[src/rtl/ex_mdu_ctrl_pkg.sv]
// ---------------------------------------------------------------------------
// ex_mdu_ctrl_pkg
// Shared definitions for the EX-stage multiply/divide sequencer: operation
// bus type and codes, FSM state encodings and the default MDU widths.
// ---------------------------------------------------------------------------
package ex_mdu_ctrl_pkg;

  // Default MDU widths; the counter must be able to hold MDU_DATA_W-1.
  localparam int MDU_DATA_W = 32;
  localparam int MDU_CNT_W  = 5;

  // Operation bus and codes.
  typedef logic [1:0] mdu_op_bus_t;

  localparam mdu_op_bus_t MDU_OP_MUL   = 2'b00;
  localparam mdu_op_bus_t MDU_OP_MULHU = 2'b01;
  localparam mdu_op_bus_t MDU_OP_DIVU  = 2'b10;
  localparam mdu_op_bus_t MDU_OP_REMU  = 2'b11;

  // Sequencer state encodings.
  localparam logic [1:0] MDU_ST_IDLE = 2'd0;
  localparam logic [1:0] MDU_ST_BUSY = 2'd1;
  localparam logic [1:0] MDU_ST_DONE = 2'd2;

  // DIVU/REMU share the restoring-divide datapath.
  function automatic logic mdu_op_is_div(input mdu_op_bus_t op);
    return op[1];
  endfunction

  // MULHU/REMU return the upper half of the shared 2*W register.
  function automatic logic mdu_op_takes_high(input mdu_op_bus_t op);
    return op[0];
  endfunction

endpackage

[src/rtl/mdu_step.sv]
// ---------------------------------------------------------------------------
// mdu_step
// One combinational iteration of the shared shift/add-subtract datapath.
//   acc      : current 2*W register ({rem,quo} when dividing)
//   mcand    : multiplicand (unused when dividing)
//   operand  : multiplier (multiply) or divisor (divide)
//   cnt      : iteration index, selects the multiplier bit MSB-first
//   div_mode : 1 = restoring divide step, 0 = shift-add multiply step
//   acc_next : register value after this iteration
// ---------------------------------------------------------------------------
module mdu_step
  import ex_mdu_ctrl_pkg::*;
#(
  parameter int DATA_W = MDU_DATA_W,
  parameter int CNT_W  = MDU_CNT_W
) (
  input  logic [2*DATA_W-1:0] acc,
  input  logic [DATA_W-1:0]   mcand,
  input  logic [DATA_W-1:0]   operand,
  input  logic [CNT_W-1:0]    cnt,
  input  logic                div_mode,
  output logic [2*DATA_W-1:0] acc_next
);

  logic [2*DATA_W-1:0] shifted_s;
  logic [CNT_W-1:0]    bit_idx_s;
  logic                mul_bit_s;
  logic [DATA_W:0]     part_s;
  logic                fits_s;
  logic [DATA_W-1:0]   diff_s;

  // Single multiply or divide iteration.
  always_comb begin
    shifted_s = {acc[2*DATA_W-2:0], 1'b0};
    bit_idx_s = CNT_W'(DATA_W - 1) - cnt;
    mul_bit_s = operand[bit_idx_s];
    // The shifted remainder can reach W+1 bits (divisor above 2^(W-1)),
    // so compare with the bit that falls out of the top included.
    part_s    = acc[2*DATA_W-1:DATA_W-1];
    fits_s    = (part_s >= {1'b0, operand});
    // When fits_s holds the difference is below the divisor, so W bits suffice.
    diff_s    = part_s[DATA_W-1:0] - operand;
    acc_next  = shifted_s;
    if (div_mode) begin
      if (fits_s) begin
        acc_next = {diff_s, shifted_s[DATA_W-1:1], 1'b1};
      end else begin
        acc_next = shifted_s;
      end
    end else begin
      if (mul_bit_s) begin
        acc_next = shifted_s + {{DATA_W{1'b0}}, mcand};
      end else begin
        acc_next = shifted_s;
      end
    end
  end

endmodule

[src/rtl/ex_mdu_ctrl.sv]
// ---------------------------------------------------------------------------
// ex_mdu_ctrl
// Multicycle unsigned multiply/divide sequencer in the EX stage. Accepts an
// operation from ID/EX, stalls the front of the pipeline while iterating
// mdu_step DATA_W times, then presents a registered result for one DONE
// cycle so EX/MEM can capture it in place of the ALU result.
//   clk       : clock, rising edge
//   reset     : asynchronous active-low reset
//   start     : request, honoured only in IDLE with flush low
//   op        : MUL / MULHU / DIVU / REMU
//   in_0      : multiplicand / dividend
//   in_1      : multiplier / divisor
//   flush     : abort the current operation
//   mdu_stall : hold IF/ID/EX registers
//   busy      : state is BUSY
//   done      : one-cycle result-valid strobe
//   out       : registered result
//   dz        : divide-by-zero flag of the last completed operation
// ---------------------------------------------------------------------------
module ex_mdu_ctrl
  import ex_mdu_ctrl_pkg::*;
#(
  parameter int DATA_W = MDU_DATA_W,
  parameter int CNT_W  = MDU_CNT_W
) (
  input  logic              clk,
  input  logic              reset,
  input  logic              start,
  input  logic [1:0]        op,
  input  logic [DATA_W-1:0] in_0,
  input  logic [DATA_W-1:0] in_1,
  input  logic              flush,
  output logic              mdu_stall,
  output logic              busy,
  output logic              done,
  output logic [DATA_W-1:0] out,
  output logic              dz
);

  logic [1:0]          state_r;
  logic [CNT_W-1:0]    cnt_r;
  logic [1:0]          op_r;
  logic [DATA_W-1:0]   mcand_r;
  logic [DATA_W-1:0]   operand_r;
  logic [2*DATA_W-1:0] acc_r;
  logic [DATA_W-1:0]   out_r;
  logic                dz_r;

  logic                accept_s;
  logic                dz_fast_s;
  logic [DATA_W-1:0]   dz_value_s;
  logic [2*DATA_W-1:0] acc_next_s;
  logic [DATA_W-1:0]   result_s;
  logic                last_iter_s;

  mdu_step #(
    .DATA_W (DATA_W),
    .CNT_W  (CNT_W)
  ) u_step (
    .acc      (acc_r),
    .mcand    (mcand_r),
    .operand  (operand_r),
    .cnt      (cnt_r),
    .div_mode (mdu_op_is_div(op_r)),
    .acc_next (acc_next_s)
  );

  // Accept decode, divide-by-zero fast path and final-result selection.
  always_comb begin
    accept_s    = (state_r == MDU_ST_IDLE) && start && !flush;
    dz_fast_s   = accept_s && mdu_op_is_div(op) && (in_1 == {DATA_W{1'b0}});
    last_iter_s = (cnt_r == CNT_W'(DATA_W - 1));
    if (op == MDU_OP_REMU) begin
      dz_value_s = in_0;
    end else begin
      dz_value_s = {DATA_W{1'b1}};
    end
    // {rem,quo} sits in the same 2*W register as the product, so the
    // high/low selection is common to both operation families.
    if (mdu_op_takes_high(op_r)) begin
      result_s = acc_next_s[2*DATA_W-1:DATA_W];
    end else begin
      result_s = acc_next_s[DATA_W-1:0];
    end
  end

  // Sequencer FSM, iteration counter, datapath and result registers.
  always_ff @(posedge clk or negedge reset) begin
    if (!reset) begin
      state_r   <= MDU_ST_IDLE;
      cnt_r     <= {CNT_W{1'b0}};
      op_r      <= MDU_OP_MUL;
      mcand_r   <= {DATA_W{1'b0}};
      operand_r <= {DATA_W{1'b0}};
      acc_r     <= {(2*DATA_W){1'b0}};
      out_r     <= {DATA_W{1'b0}};
      dz_r      <= 1'b0;
    end else begin
      case (state_r)
        MDU_ST_IDLE: begin
          if (accept_s) begin
            op_r      <= op;
            mcand_r   <= in_0;
            operand_r <= in_1;
            cnt_r     <= {CNT_W{1'b0}};
            if (mdu_op_is_div(op)) begin
              acc_r <= {{DATA_W{1'b0}}, in_0};
            end else begin
              acc_r <= {(2*DATA_W){1'b0}};
            end
            if (dz_fast_s) begin
              out_r   <= dz_value_s;
              dz_r    <= 1'b1;
              state_r <= MDU_ST_DONE;
            end else begin
              state_r <= MDU_ST_BUSY;
            end
          end else begin
            state_r <= MDU_ST_IDLE;
          end
        end
        MDU_ST_BUSY: begin
          if (flush) begin
            state_r <= MDU_ST_IDLE;
          end else begin
            acc_r <= acc_next_s;
            if (last_iter_s) begin
              out_r   <= result_s;
              dz_r    <= 1'b0;
              state_r <= MDU_ST_DONE;
            end else begin
              cnt_r   <= cnt_r + CNT_W'(1);
              state_r <= MDU_ST_BUSY;
            end
          end
        end
        MDU_ST_DONE: begin
          state_r <= MDU_ST_IDLE;
        end
        default: begin
          state_r <= MDU_ST_IDLE;
        end
      endcase
    end
  end

  // Output decode; the stall is combinational from start so ID/EX holds on
  // the accepting edge, and drops in DONE so EX/MEM captures the result.
  always_comb begin
    mdu_stall = accept_s || (state_r == MDU_ST_BUSY);
    busy      = (state_r == MDU_ST_BUSY);
    done      = (state_r == MDU_ST_DONE);
    out       = out_r;
    dz        = dz_r;
  end

endmodule

[config.mk]
export PLATFORM = ihp-sg13g2
export DESIGN_NAME = ex_mdu_ctrl
export DESIGN_NICKNAME = d
export VERILOG_FILES = /design/src/rtl/ex_mdu_ctrl_pkg.sv /design/src/rtl/mdu_step.sv /design/src/rtl/ex_mdu_ctrl.sv
export SDC_FILE = /design/constraint.sdc
export NUM_CORES = 1
export LEC_CHECK = 0
export ABC_CLOCK_PERIOD_IN_PS = 4300
export BUFFER_PORTS_ARGS = -buffer_cell sg13g2_buf_2
export CORE_MARGIN = 35
export CORE_UTILIZATION = 60
export DETAILED_ROUTE_END_ITERATION = 6
export GPL_TIMING_DRIVEN = 0
export PLACE_DENSITY = 0.84
export SYNTH_ARGS = -nofsm -noshare
export SYNTH_HDL_FRONTEND = slang
export SYNTH_HIERARCHICAL = 1
export SYNTH_SLANG_ARGS = --single-unit
[constraint.sdc]
create_clock -name clk -period 4.3 [get_ports clk]
set_input_delay 0 -clock clk [delete_from_list [all_inputs] [get_ports clk]]
set_output_delay 0 -clock clk [all_outputs]
set_load 0.05 [all_outputs]
==> results.txt, run 1 <==
----------------------------------------------------
[Floorplan]
  IO Pins ... between 100 and 150
  Standard cell core area ... 0.03638 mm2
  Die extent in y ... about 260 um
  Die footprint ... ~0.069 mm2
  Rows ... 50
  Horizontal extent of the die ... around 260 um
  Tapcells inserted ... 0
  Starting density of the core ... 61.38%

[Clocking]
  CTS sink count ... 170
  Clk slew on worst S/H paths ... about 30 ps
  CTS root buffer ... sg13g2_buf_8
  Insertion delay to the later sink of the worst-skew pair ... between 300 and 400 ps
  CTS tree ... done
  Post-CTS resize count ... 0
  H-tree level count ... 5
  Clock buffers created by TritonCTS ... 49
  Post-CTS Setup Bufs ... 0
  Max Buffers Root-to-Sink ... 3
  Number of buffers inserted for hold repair after clock tree synthesis ... 67

[Final layout]
  Post-layout utilization of the core ... 73.12%
  Count of nets after finishing ... 1913
  Fraction of final layout cells with drive strength greater than 1 ... between 10% and 20%
  Layout Cell Area excl Fill ... 0.02660 mm2
  Layout area overhead ... 19.13%
  Filler-free cell count of the finished design ... ~1900
  Ant. Diodes ... 0

[Pwr]
  Power per standard cell area ... between 200 and 250 mW/mm2
  Leakage power ... 842.6 nW
  Maximum resistive drop on vdd ... about 5.3 mV

[Place]
  Cell area after placement ... about 0.024 mm2
  Gpl congestion ... between 0.4 and 0.5
  # placed instances ... ~1700
  Count of buffers inserted at the top-level ports ... between 100 and 150
  HPWL Detailed ... approximately 44000 um

[Setup path]
  Reg-to-reg slack, setup ... approximately 850 ps
  Kind of critical path ... reg -> reg
  Highest net fanout along the worst path ... 8
  Data arrival time of the worst path ... 3700 ps
  Crit Reg-Reg Endpoint ... out[30]
  Worst reg2reg path depth ... 22
  Critical path startpoint category ... flip-flop
  List of cells traversed by the critical path ... nand2b_1 -> o21ai_1 -> a221oi_1 -> and4_1 -> a221oi_1 -> buf_4 -> a21oi_1 -> nand4_1 -> nand4_1 -> buf_4 -> nand3_1 -> nand3_1 -> buf_8 -> buf_8 -> buf_1 -> nor3_1 -> a21oi_1 -> nand4_1 -> nand2b_1 -> o21ai_1 -> a22oi_1 -> mux2_1
  Required time reported for the critical path endpoint ... between 4000 and 5000 ps
  Cell type of the slowest stage on the worst timing path ... sg13g2_a221oi_1
  Delay of the slowest critical-path stage ... between 300 and 400 ps
  Cell repeated most along the worst path ... sg13g2_nand4_1
  Category of the worst setup path capture point ... flip-flop
  Launch instance of the worst register-to-register path ... acc_r[31]

[Global route]
  Initial antenna violation count ... 0
  Congestion Overflow GR ... 0
  Global-route usage over all layers ... a little over a tenth
  Largest net degree at the start of global routing ... 17
  Number of global-route vias before repair ... approximately 12000
  First-pass GRT wire length ... between 80000 and 90000 um

[STA]
  Final setup TNS ... 0 ps
  Fin. Hold Viols ... 0
  Max-slew headroom at the worst pin ... 78.50%
  Unrepaired setup endpoints after global routing ... no
  Pins over their fanout limit ... 1
  Achievable Freq ... approximately 0.29 GHz
  Shortest clock period the worst path allows after layout ... approximately 3400 ps
  Final Max Slew Viols ... 0
  Final Cycle Share ... 80.18%
  Count of final setup violators ... 0
  Slew at the pin closest to its max-slew limit ... approximately 540 ps
  Fin Clk Skew ... ~9 ps
  Worst hold margin ... about 31 ps

[Synthesis]
  Synth unique cells ... 41
  Primary flip-flop cell chosen by synthesis mapping ... sg13g2_dfrbpq_1
  Top post-synthesis cells by area ... sg13g2_dfrbpq_1 (37%), sg13g2_mux2_1 (5.4%), sg13g2_xnor2_1 (5.4%)
  Count of mapped cells out of synthesis ... between 1500 and 2000
  Net count after synthesis ... ~1600
  Share of the yosys chip area belonging to registers ... between 30% and 40%
  Commonest cells in the synthesized netlist ... sg13g2_dfrbpq_1 (170), sg13g2_nand2_1 (129), sg13g2_o21ai_1 (127), sg13g2_inv_1 (119), sg13g2_a21oi_1 (94)
  Proportion of netlist area held by the largest area contributor ... between 30% and 40%
  Mean instance size in the synthesized netlist ... around 15 um2
  Most instantiated library cell after synthesis ... sg13g2_dfrbpq_1
  Synth Warn # ... 4
  Flop and latch count out of synthesis ... 170
  Post-synthesis cell area ... about 0.022 mm2
  Area leader, netlist ... sg13g2_dfrbpq_1

[Route]
  Total Routed Length ... around 58000 um
  DRC viols ... 0
  Total Metal3 wirelength after detailed routing ... about 24000 um
  Top routing layer in use ... Metal5
  Antenna viol nets, final ... 0
  Number of design-rule violations left by the first detailed-router iteration ... ~1200
  Metal2 routed wirelength after detailed routing ... about 28000 um
  Routed wirelength normalized by instance count ... roughly 31 um
  Length of routed Metal4 wiring ... 5403 um
  DR pass1 iterations ... 5
  Via count ... 12790
  Avg Vias per Cell ... between 6 and 7

[Min path]
  Tightest Hold Check Type ... in -> reg
  Launch point of the worst hold path ... start
  Cells on Worst Hold Path ... 4
  Terminating pin of the worst hold path ... cnt_r[1]

[Run status]
  Status ... complete, but fails checks
  Violations in the final reports ... fanout limit

[Run]
  Max-cap check violation count ... 0

----------------------------------------------------
-- logic make-up (layout without fill, tap and decap cells) --
logic type	count (synthesis)	after routing	synth area share (%)
muxes	81	81	7.510
buffers and inverters	244	567	8.672
DFF	170	170	37.30
AOI/OAI and AO/OA	378	378	17.30
and+or+nand+nor	528	528	20.96
xor gates and xnor gates	127	127	8.257
-- final cells by class --
| cell class | instances | area, um2 |
|---|---|---|
| plain buffers | 125 | 1288 |
| multi-input cells | 1114 | 12060 |
| inverters | 119 | 647.7 |
| repair buffers | 264 | 2713 |
| flip-flops and latches | 170 | 8328 |
| clock buffers | 49 | 1504 |
| fillers | 1486 | 9780 |
| clock inverters | 10 | 54.43 |
-- metrics by stage --
| stage | worst slack [ps] | power [mW] |
|---|---|---|
| floorplan | 1790 | 4.244 |
| global placement | 1039 | 4.722 |
| detailed placement | 958.3 | 4.837 |
| CTS | 957.9 | 6.547 |
| global route | 632.6 | 6.843 |
| finish | 852.2 | 6.601 |
-- routing by layer --
metal	global-route usage (%)	up-vias
Metal5	0	-
Metal4	0.7192	24
Metal3	15.87	801
Metal2	27.25	5941
Metal1	-	6022
-- critical path: cells and delay by family, from the launching register on --
family	cells	cell delay, ps
AOI/OAI and AO/OA	7	960
DFF	1	250
muxes	1	150
and+or+nand+nor	9	1350
buffers and inverters	5	610
-- state kept, by name (all words and copies together), names as in the netlist --
signal     cells
op_r           2
operand_r     32
out           32
state_r        2
dz             1
acc_r         64
cnt_r          5
mcand_r       32
-- power by group --
group	switching, mW	internal, mW	total [mW]
clock	0.554	1.11	1.67
sequential	0.253	2.64	2.89
combinational	1.20	0.848	2.04
-- worst max-delay path by stage --
| stage | slack (ps) | start | endpoint |
|---|---|---|---|
| floorplan | 1790 | cnt_r[0] | out[18] |
| CTS | 960 | acc_r[31] | out[30] |
| global placement | 1040 | cnt_r[0] | out[16] |
| global route | 630 | acc_r[31] | out[30] |
| detailed placement | 960 | cnt_r[0] | out[16] |
| finish | 850 | acc_r[31] | out[30] |
-- cells in the final DEF (no fill, tap or decap), drive strengths merged, types with 6 or more instances in the layout --
master         n
a21o          49
a21oi         99
a221oi        12
a22oi         91
and2          23
and3          12
and4           7
buf          371
dfrbpq       170
dlygate4sd3   67
inv          129
mux2          71
mux4          10
nand2        131
nand2b        73
nand3         66
nand4         20
nor2          89
nor2b         30
nor3          35
nor4          12
o21ai        127
or2           17
or4            6
xnor2         83
xor2          44
No activity file was read; power rests on OpenSTA's default activity.
==> run 2, diff against run 1 <==
--- a/config.mk
+++ b/config.mk
@@ -5,13 +5,14 @@
 export SDC_FILE = /design/constraint.sdc
 export NUM_CORES = 1
 export LEC_CHECK = 0
-export ABC_CLOCK_PERIOD_IN_PS = 4300
+export ABC_AREA = 1
+export ABC_CLOCK_PERIOD_IN_PS = 2800
 export BUFFER_PORTS_ARGS = -buffer_cell sg13g2_buf_2
 export CORE_MARGIN = 35
-export CORE_UTILIZATION = 60
+export CORE_UTILIZATION = 56
 export DETAILED_ROUTE_END_ITERATION = 6
 export GPL_TIMING_DRIVEN = 0
-export PLACE_DENSITY = 0.84
+export PLACE_DENSITY = 0.82
 export SYNTH_ARGS = -nofsm -noshare
 export SYNTH_HDL_FRONTEND = slang
 export SYNTH_HIERARCHICAL = 1
==> constraint.sdc (replaced) <==
create_clock -name clk -period 2.8 [get_ports clk]
set_input_delay 0 -clock clk [delete_from_list [all_inputs] [get_ports clk]]
set_output_delay 0 -clock clk [all_outputs]
set_load 0.05 [all_outputs]
==> run 2 against run 1 <==
Compared with the run above:
- routed wire length grew 21%
- clock power grew 55%
- count of clock-buffer cells in the layout grew 1
- first-iteration DRC count grew 27%
- combinational power grew to 3.1 times the previous value
- sequential cell count is the same
- setup slack lost 1800 ps
- clock skew grew 13 ps
- highest routed layer unchanged
- the flow finishes with violations (DRC, fanout limit, setup timing)
- design area grew 12%
==> results.txt, run 2 <==
----------------------------------------------------
[Final layout]
  Number of fill cells ... 1785 (was 1486)
  Layout Cell Area excl Fill ... 0.02990 mm2 (was 0.02660 mm2)
  Ant. Diodes ... 0 (unchanged)
  Most frequent standard cell in the layout excluding fill and tap cells ... sg13g2_nand2_1 (was sg13g2_buf_1)
  Count of nets after finishing ... 2407 (was 1913)
  Top library cells by usage in the layout, fill and taps aside ... sg13g2_nand2_1 (370), sg13g2_buf_1 (276), sg13g2_inv_1 (171), sg13g2_dfrbpq_1 (161), sg13g2_o21ai_1 (146) (was sg13g2_buf_1 (177), sg13g2_dfrbpq_1 (170), sg13g2_inv_1 (129), sg13g2_nand2_1 (129), sg13g2_o21ai_1 (127))
  Flip-flop count of the largest register after layout ... 64 (unchanged)
  Top reg by flops ... acc_r (unchanged)
  Layout area overhead ... 27.46% (was 19.13%)
  Fraction of final layout cells with drive strength greater than 1 ... 19.91% (was 11.89%)

[Global route]
  Global-route usage over all layers ... 11.27% (was 10.66%)
  Largest net degree at the start of global routing ... 17 (unchanged)
  Number of global-route vias before repair ... 14230 (was 12180)
  First-pass GRT wire length ... 101100 um (was 86540 um)
  Initial antenna violation count ... 0 (unchanged)
  Metal2 routing resource usage after global routing ... 27.69% (was 27.25%)
  Congestion Overflow GR ... 0 (unchanged)
  Global routing usage on Metal4 ... 1.122% (was 0.7192%)
  Most crowded layer after global routing ... Metal2 (unchanged)
  GRT Metal3 Usage ... 17.40% (was 15.87%)

[Pwr]
  Share of total power in combinational logic ... 45.4% (was 30.9%)
  Reg power frac ... 35.8% (was 43.8%)
  Power per standard cell area ... 461.6 mW/mm2 (was 248.2 mW/mm2)
  Switching part of the total power ... 38.44% (was 30.32%)
  Maximum resistive drop on vdd ... 12.34 mV (was 5.291 mV)
  Post-route total power ... 13.80 mW (was 6.601 mW)
  Internal Power ... 8.495 mW (was 4.599 mW)
  Leakage power ... 941.3 nW (was 842.6 nW)
  Power share of the clock group ... 18.8% (was 25.2%)
  Net switching power ... 5.305 mW (was 2.002 mW)

[Synthesis]
  Commonest cells in the synthesized netlist ... sg13g2_nand2_1 (413), sg13g2_a21oi_1 (193), sg13g2_dfrbpq_1 (170), sg13g2_inv_1 (170), sg13g2_o21ai_1 (146) (was sg13g2_dfrbpq_1 (170), sg13g2_nand2_1 (129), sg13g2_o21ai_1 (127), sg13g2_inv_1 (119), sg13g2_a21oi_1 (94))
  Share of the yosys chip area belonging to registers ... 35.50% (was 37.30%)
  Net count after synthesis ... 1940 (was 1598)
  Flop and latch count out of synthesis ... 170 (unchanged)
  Mean instance size in the synthesized netlist ... 12.54 um2 (was 14.61 um2)
  Post-synthesis cell area ... 0.02346 mm2 (was 0.02233 mm2)
  Most instantiated library cell after synthesis ... sg13g2_nand2_1 (was sg13g2_dfrbpq_1)
  Count of mapped cells out of synthesis ... 1870 (was 1528)
  Primary flip-flop cell chosen by synthesis mapping ... sg13g2_dfrbpq_1 (unchanged)
  Area leader, netlist ... sg13g2_dfrbpq_1 (unchanged)
  Top post-synthesis cells by area ... sg13g2_dfrbpq_1 (36%), sg13g2_nand2_1 (13%), sg13g2_a21oi_1 (7.5%) (was sg13g2_dfrbpq_1 (37%), sg13g2_mux2_1 (5.4%), sg13g2_xnor2_1 (5.4%))
  Proportion of netlist area held by the largest area contributor ... 35.50% (was 37.30%)
  Synth unique cells ... 36 (was 41)
  Synth Warn # ... 4 (unchanged)

[Setup path]
  Highest net fanout along the worst path ... 8 (unchanged)
  Kind of critical path ... reg -> reg (unchanged)
  Category of the worst setup path capture point ... flip-flop (unchanged)
  Critical path startpoint category ... flip-flop (unchanged)
  Delay of the slowest critical-path stage ... 200 ps (was 360 ps)
  Worst reg2reg path depth ... 46 (was 22)
  Data arrival time of the worst path ... 4010 ps (was 3700 ps)
  Required time reported for the critical path endpoint ... 3070 ps (was 4550 ps)
  Cell type of the slowest stage on the worst timing path ... sg13g2_dfrbpq_2 (was sg13g2_a221oi_1)
  Cell repeated most along the worst path ... sg13g2_nand2_2 (was sg13g2_nand4_1)

[Floorplan]
  Horizontal extent of the die ... 274.7 um (was 262.9 um)
  IO Pins ... 106 (unchanged)
  Standard cell core area ... 0.04097 mm2 (was 0.03638 mm2)
  Tapcells inserted ... 0 (unchanged)
  Starting density of the core ... 57.26% (was 61.38%)
  Die footprint ... 0.07544 mm2 (was 0.06912 mm2)
  Rows ... 53 (was 50)
  Die extent in y ... 274.7 um (was 262.9 um)

[STA]
  Fin Clk Skew ... 22.44 ps (was 8.987 ps)
  Shortest clock period the worst path allows after layout ... 3739 ps (was 3448 ps)
  Final Max Slew Viols ... 0 (unchanged)
  Final Cycle Share ... 133.5% (was 80.18%)
  Count of final setup violators ... 68 (was 0)
  Unrepaired setup endpoints after global routing ... yes (was no)
  Post-route worst setup slack ... -939.2 ps (was 852.2 ps)
  Fin. Hold Viols ... 0 (unchanged)
  Pins over their fanout limit ... 1 (unchanged)
  Slew at the pin closest to its max-slew limit ... 360.8 ps (was 539.2 ps)
  Max-slew headroom at the worst pin ... 85.61% (was 78.50%)
  Achievable Freq ... 0.2674 GHz (was 0.2900 GHz)

[Run]
  Max-cap check violation count ... 0 (unchanged)

[Place]
  Cell area after placement ... 0.02525 mm2 (was 0.02395 mm2)
  Gpl congestion ... 0.5176 (was 0.4979)
  HPWL Detailed ... 49420 um (was 43980 um)
  Count of buffers inserted at the top-level ports ... 104 (unchanged)

[Clocking]
  CTS root buffer ... sg13g2_buf_8 (unchanged)
  CTS tree ... done (unchanged)
  CTS sink count ... 170 (unchanged)
  H-tree level count ... 5 (unchanged)
  Insertion delay to the later sink of the worst-skew pair ... 390 ps (was 380 ps)
  Clk slew on worst S/H paths ... 40 ps (was 30 ps)
  Clock buffers created by TritonCTS ... 49 (unchanged)
  Max Buffers Root-to-Sink ... 3 (unchanged)

[Route]
  DR pass1 iterations ... 7 (was 5)
  Antenna viol nets, final ... 0 (unchanged)
  DRC viols ... 7 (was 0)
  Total Routed Length ... 69880 um (was 57610 um)
  Avg Vias per Cell ... 6.636 (was 6.909)
  Routed wirelength normalized by instance count ... 29.79 um (was 31.12 um)
  Number of design-rule violations left by the first detailed-router iteration ... 1473 (was 1159)
  Via count ... 15570 (was 12790)

[Min path]
  Tightest Hold Check Type ... in -> reg (unchanged)
  Cells on Worst Hold Path ... 7 (was 4)

[Run status]
  Status ... complete, but fails checks (unchanged)
  Violations in the final reports ... DRC, fanout limit, setup timing (was fanout limit)

----------------------------------------------------
## run 2: changes by cell type in the layout (fill, tap and decap cells not counted), sizes merged, moves of 15 or more
cell	before	now
nor3	35	50
o21ai	127	146
nand3	66	132
nand2	131	475
inv	129	186
a21o	49	13
a21oi	99	195
mux2	71	50
xor2	44	14
a22oi	91	8
xnor2	83	45
nor2	89	138
buf	371	498
## run 2: metal layers
layer / routed length (um) / vias up
Metal1: - / 7141
Metal2: 32270 / 7087
Metal3: 28840 / 1278
Metal4: 8428 / 61
Metal5: 339 / -
## run 2: path summary, 6_finish.rpt
check                          start    endpoint  slack (ps)
min in group asynchronous      reset  mcand_r[9]         180
setup / recovery           acc_r[32]     out[18]        -940
hold / removal                 start    cnt_r[4]          30
max in group asynchronous      reset   acc_r[48]        1890
hold reg to reg               out[3]      out[3]         280
setup reg to reg           acc_r[32]     out[18]        -940
## run 2: final cells by class
cell class                      instances  area [um2]  share of cell area, %
Multi-Input combinational cell       1425       13690                  45.77
Sequential cell                       170        8344                  27.91
Timing Repair Buffer                  416        4124                  13.79
Clock buffer                           50        1511                  5.055
Buffer                                 99        1183                  3.957
Inverter                              176       996.1                  3.332
Clock inverter                         10       54.43                 0.1820
## run 2: critical path: cells and delay by family (launching register included)
| kind | cells | cell delay, ps |
|---|---|---|
| buffers and inverters | 8 | 690 |
| DFF | 1 | 200 |
| and+or+nand+nor | 32 | 2190 |
| AOI/OAI and AO/OA | 6 | 490 |
## run 2: power groups by stage
stage | registers, mW | clock network (mW) | logic (mW)
2_1_floorplan | 5.17 | 0 | 3.46
3_3_place_gp | 4.94 | 0 | 4.91
3_5_place_dp | 4.94 | 0 | 5.25
4_1_cts | 4.92 | 2.57 | 5.70
5_1_grt | 5.01 | 2.70 | 6.76
6_report | 4.94 | 2.59 | 6.26
## run 2: stage by stage
| step | util (%) | setup TNS, ps | hold WS, ps | worst slack (ps) | instances |
|---|---|---|---|---|---|
| 3_5_place_dp | 61.65 | -69610 | 194.5 | -1357 | 2089 |
| 3_3_place_gp | 59.61 | -24240 | 188.9 | -596.3 | 1974 |
| 5_1_grt | 72.99 | -66340 | 56.54 | -1202 | 2346 |
| 6_report | 72.99 | -49920 | 32.49 | -939.2 | 2346 |
| 2_1_floorplan | - | -49.91 | 97.01 | -20.48 | 1870 |
| 4_1_cts | 71.30 | -33060 | 26.31 | -683.5 | 2310 |
## run 2: what timing repair did
item                                    in CTS  in global routing
endpoints found under the hold margin      127                  0
cloned                                       0                  0
gates resized for setup                    113                 86
pin swaps                                   86                 82
endpoints found under the setup margin      83                 91
setup buffers                               94                 58
hold buffers                                67                  0
## run 2: logic make-up after synthesis
family	after synthesis	share of synthesized area [%]
multiplexers	50	3.867
AND/OR/NAND/NOR	953	33.47
flip-flops	170	35.50
XOR/XNOR	59	3.651
buffers and inverters	275	9.135
AO/OA/AOI/OAI	363	14.38
==> run 3, diff against run 2 <==
--- a/config.mk
+++ b/config.mk
@@ -5,7 +5,7 @@
 export SDC_FILE = /design/constraint.sdc
 export NUM_CORES = 1
 export LEC_CHECK = 0
-export ABC_AREA = 1
+export ABC_AREA = 0
 export ABC_CLOCK_PERIOD_IN_PS = 2800
 export BUFFER_PORTS_ARGS = -buffer_cell sg13g2_buf_2
 export CORE_MARGIN = 35
==> run 3 against run 2 <==
Compared with the run above:
- the flow finishes with violations (fanout limit, setup timing)
- routed wire length is 11% lower
- cell count shrank 16%
- global-route usage fell by 0.76 points
- via count fell by 14%
- sequential cell count stayed put
- clock skew decreased by 13 ps
- utilization down 0.92 points
- setup slack improved by 640 ps
- combinational power decreased by 47%
- sequential share of layout area increased by 1.7 points
- largest cell class unchanged
- largest power group is now sequential cells
==> results.txt, run 3 (synthesis gave the netlist of run 1 again) <==
----------------------------------------------------
[Global route]
  Largest net degree at the start of global routing ... 17 (unchanged)
  Number of global-route vias before repair ... 12530 (was 14230)
  Congestion Overflow GR ... 0 (unchanged)
  Initial antenna violation count ... 0 (unchanged)
  First-pass GRT wire length ... 89650 um (was 101100 um)
  Global-route usage over all layers ... 10.51% (was 11.27%)

[Final layout]
  Register area ... 0.008352 mm2 (was 0.008344 mm2)
  Filler-free cell count of the finished design ... 1977 (was 2346)
  Top reg by flops ... acc_r (unchanged)
  Top library cells by usage in the layout, fill and taps aside ... sg13g2_buf_1 (276), sg13g2_dfrbpq_1 (157), sg13g2_buf_2 (128), sg13g2_inv_1 (127), sg13g2_o21ai_1 (127) (was sg13g2_nand2_1 (370), sg13g2_buf_1 (276), sg13g2_inv_1 (171), sg13g2_dfrbpq_1 (161), sg13g2_o21ai_1 (146))
  Multi-input combinational cell area ... 0.01222 mm2 (was 0.01369 mm2)
  Count of nets after finishing ... 2039 (was 2407)
  Ant. Diodes ... 0 (unchanged)
  Fraction of final layout cells with drive strength greater than 1 ... 14.82% (was 19.91%)
  Flip-flop count of the largest register after layout ... 64 (unchanged)
  Number of fill cells ... 1668 (was 1785)
  Most frequent standard cell in the layout excluding fill and tap cells ... sg13g2_buf_1 (was sg13g2_nand2_1)
  Layout area overhead ... 26.37% (was 27.46%)

[Run status]
  Violations in the final reports ... fanout limit, setup timing (was DRC, fanout limit, setup timing)
  Status ... complete, but fails checks (unchanged)

[STA]
  Final Cycle Share ... 110.8% (was 133.5%)
  Shortest clock period the worst path allows after layout ... 3102 ps (was 3739 ps)
  Count of final setup violators ... 49 (was 68)
  Max-slew headroom at the worst pin ... 83.25% (was 85.61%)
  Slew at the pin closest to its max-slew limit ... 419.9 ps (was 360.8 ps)
  Post-route worst setup slack ... -301.6 ps (was -939.2 ps)
  Unrepaired setup endpoints after global routing ... yes (unchanged)
  Achievable Freq ... 0.3224 GHz (was 0.2674 GHz)
  Fin. Hold Viols ... 0 (unchanged)
  Final Max Slew Viols ... 0 (unchanged)
  Fin Clk Skew ... 9.719 ps (was 22.44 ps)
  Pins over their fanout limit ... 1 (unchanged)

[Setup path]
  Highest net fanout along the worst path ... 5 (was 8)
  Delay of the slowest critical-path stage ... 210 ps (was 200 ps)
  Worst reg2reg path depth ... 24 (was 46)
  Launch instance of the worst register-to-register path ... acc_r[32] (unchanged)
  Kind of critical path ... reg -> reg (unchanged)
  Cell type of the slowest stage on the worst timing path ... sg13g2_dfrbpq_2 (unchanged)
  Required time reported for the critical path endpoint ... 3050 ps (was 3070 ps)
  Data arrival time of the worst path ... 3360 ps (was 4010 ps)
  Dominant delay contributor by cell family on the critical path ... simple AND/OR/NAND/NOR gates (unchanged)
  Cell repeated most along the worst path ... sg13g2_a22oi_1 (was sg13g2_nand2_2)
  Reg-to-reg slack, setup ... -300 ps (was -940 ps)
  List of cells traversed by the critical path ... nor2b_2 -> o21ai_1 -> a221oi_1 -> buf_2 -> buf_8 -> and4_1 -> a221oi_1 -> buf_4 -> a22oi_1 -> nand4_1 -> nand4_1 -> buf_4 -> nand3_1 -> nand3_1 -> buf_8 -> buf_16 -> buf_16 -> buf_2 -> a22oi_1 -> xnor2_1 -> nand2b_1 -> o21ai_1 -> a22oi_1 -> mux2_1
  Crit Reg-Reg Endpoint ... out[13] (was out[18])
  Number of buffers and inverters on the critical path ... 8 (unchanged)
  Critical path startpoint category ... flip-flop (unchanged)
  Category of the worst setup path capture point ... flip-flop (unchanged)

[Route]
  Routed wirelength normalized by instance count ... 31.56 um (was 29.79 um)
  Antenna viol nets, final ... 0 (unchanged)
  DR pass1 iterations ... 5 (was 7)
  Via count ... 13470 (was 15570)
  Avg Vias per Cell ... 6.811 (was 6.636)
  Number of design-rule violations left by the first detailed-router iteration ... 1103 (was 1473)
  Total Routed Length ... 62390 um (was 69880 um)
  DRC viols ... 0 (was 7)

[Pwr]
  Power per standard cell area ... 365.5 mW/mm2 (was 461.6 mW/mm2)
  Maximum resistive drop on vdd ... 9.433 mV (was 12.34 mV)
  Post-route total power ... 10.31 mW (was 13.80 mW)
  Leakage power ... 929.0 nW (was 941.3 nW)

[Floorplan]
  Die footprint ... 0.07273 mm2 (was 0.07544 mm2)
  IO Pins ... 106 (unchanged)
  Standard cell core area ... 0.03915 mm2 (was 0.04097 mm2)
  Tapcells inserted ... 0 (unchanged)
  Starting density of the core ... 57.03% (was 57.26%)
  Rows ... 52 (was 53)
  Die extent in y ... 269.7 um (was 274.7 um)
  Horizontal extent of the die ... 269.7 um (was 274.7 um)

[Clocking]
  Max Buffers Root-to-Sink ... 3 (unchanged)
  CTS root buffer ... sg13g2_buf_8 (unchanged)
  Insertion delay to the later sink of the worst-skew pair ... 380 ps (was 390 ps)
  H-tree level count ... 5 (unchanged)
  Clk slew on worst S/H paths ... 30 ps (was 40 ps)
  CTS tree ... done (unchanged)
  CTS sink count ... 170 (unchanged)
  Clock buffers created by TritonCTS ... 49 (unchanged)

[Place]
  # placed instances ... 1724 (was 2089)
  Gpl congestion ... 0.5045 (was 0.5176)
  Count of buffers inserted at the top-level ports ... 104 (unchanged)
  HPWL Detailed ... 44010 um (was 49420 um)

[Min path]
  Tightest Hold Check Type ... in -> async (was in -> reg)

[Run]
  Max-cap check violation count ... 0 (unchanged)

----------------------------------------------------
[run 3: area by class of cell]
class | instances | share of cell area (%)
Inverter | 119 | 2.309
Clock buffer | 49 | 5.331
Buffer | 118 | 4.643
Multi-Input combinational cell | 1114 | 43.30
Sequential cell | 170 | 29.60
Timing Repair Buffer | 397 | 14.62
Clock inverter | 10 | 0.1929
[run 3: power by group]
part / switching, mW / internal (mW) / total (mW)
logic: 1.91 / 1.38 / 3.29
registers: 0.389 / 4.06 / 4.45
clock network: 0.863 / 1.71 / 2.57
total: 3.16 / 7.16 / 10.3
[run 3: layer usage]
layer | vias to the layer above | share of wire, % | routed length, um | track usage [%]
Metal2 | 6256 | 48 | 30100 | 26.59
Metal3 | 935 | 40 | 25100 | 15.36
Metal1 | 6262 | - | - | -
Metal5 | - | 0.026 | 16 | 0.05183
Metal4 | 12 | 12 | 7176 | 1.292
[run 3: worst max path at each step]
stage / depth (start not counted) / endpoint / slack, ps / start
6_report: 24 / out[13] / -300 / acc_r[32]
3_5_place_dp: 19 / out[16] / -610 / cnt_r[0]
3_3_place_gp: 19 / out[16] / -490 / cnt_r[0]
2_1_floorplan: 20 / out[18] / 290 / cnt_r[0]
4_1_cts: 22 / out[16] / -100 / acc_r[31]
5_1_grt: 25 / out[30] / -430 / acc_r[32]
[run 3: repair_timing]
item,4_1_cts,5_1_grt
hold buffers,67,0
endpoints found under the setup margin,65,55
resized for setup,55,53
setup buffers,98,54
hold endpoints to repair,125,0
pin swaps,61,62
[run 3: metrics by stage]
stage                     hold slack, ps  util (%)  area, um2  setup WS, ps  TNS [ps]
after floorplan                    97.01         -      22330         289.5         0
after global placement             197.0     59.43      23270        -486.4     -8822
after detailed placement           196.2     61.14      23940        -613.9    -15740
after CTS                          16.34     70.69      27680        -96.09     -1094
after global routing               29.41     72.06      28220        -431.5    -15000
final                              29.70     72.06      28220        -301.6     -6739
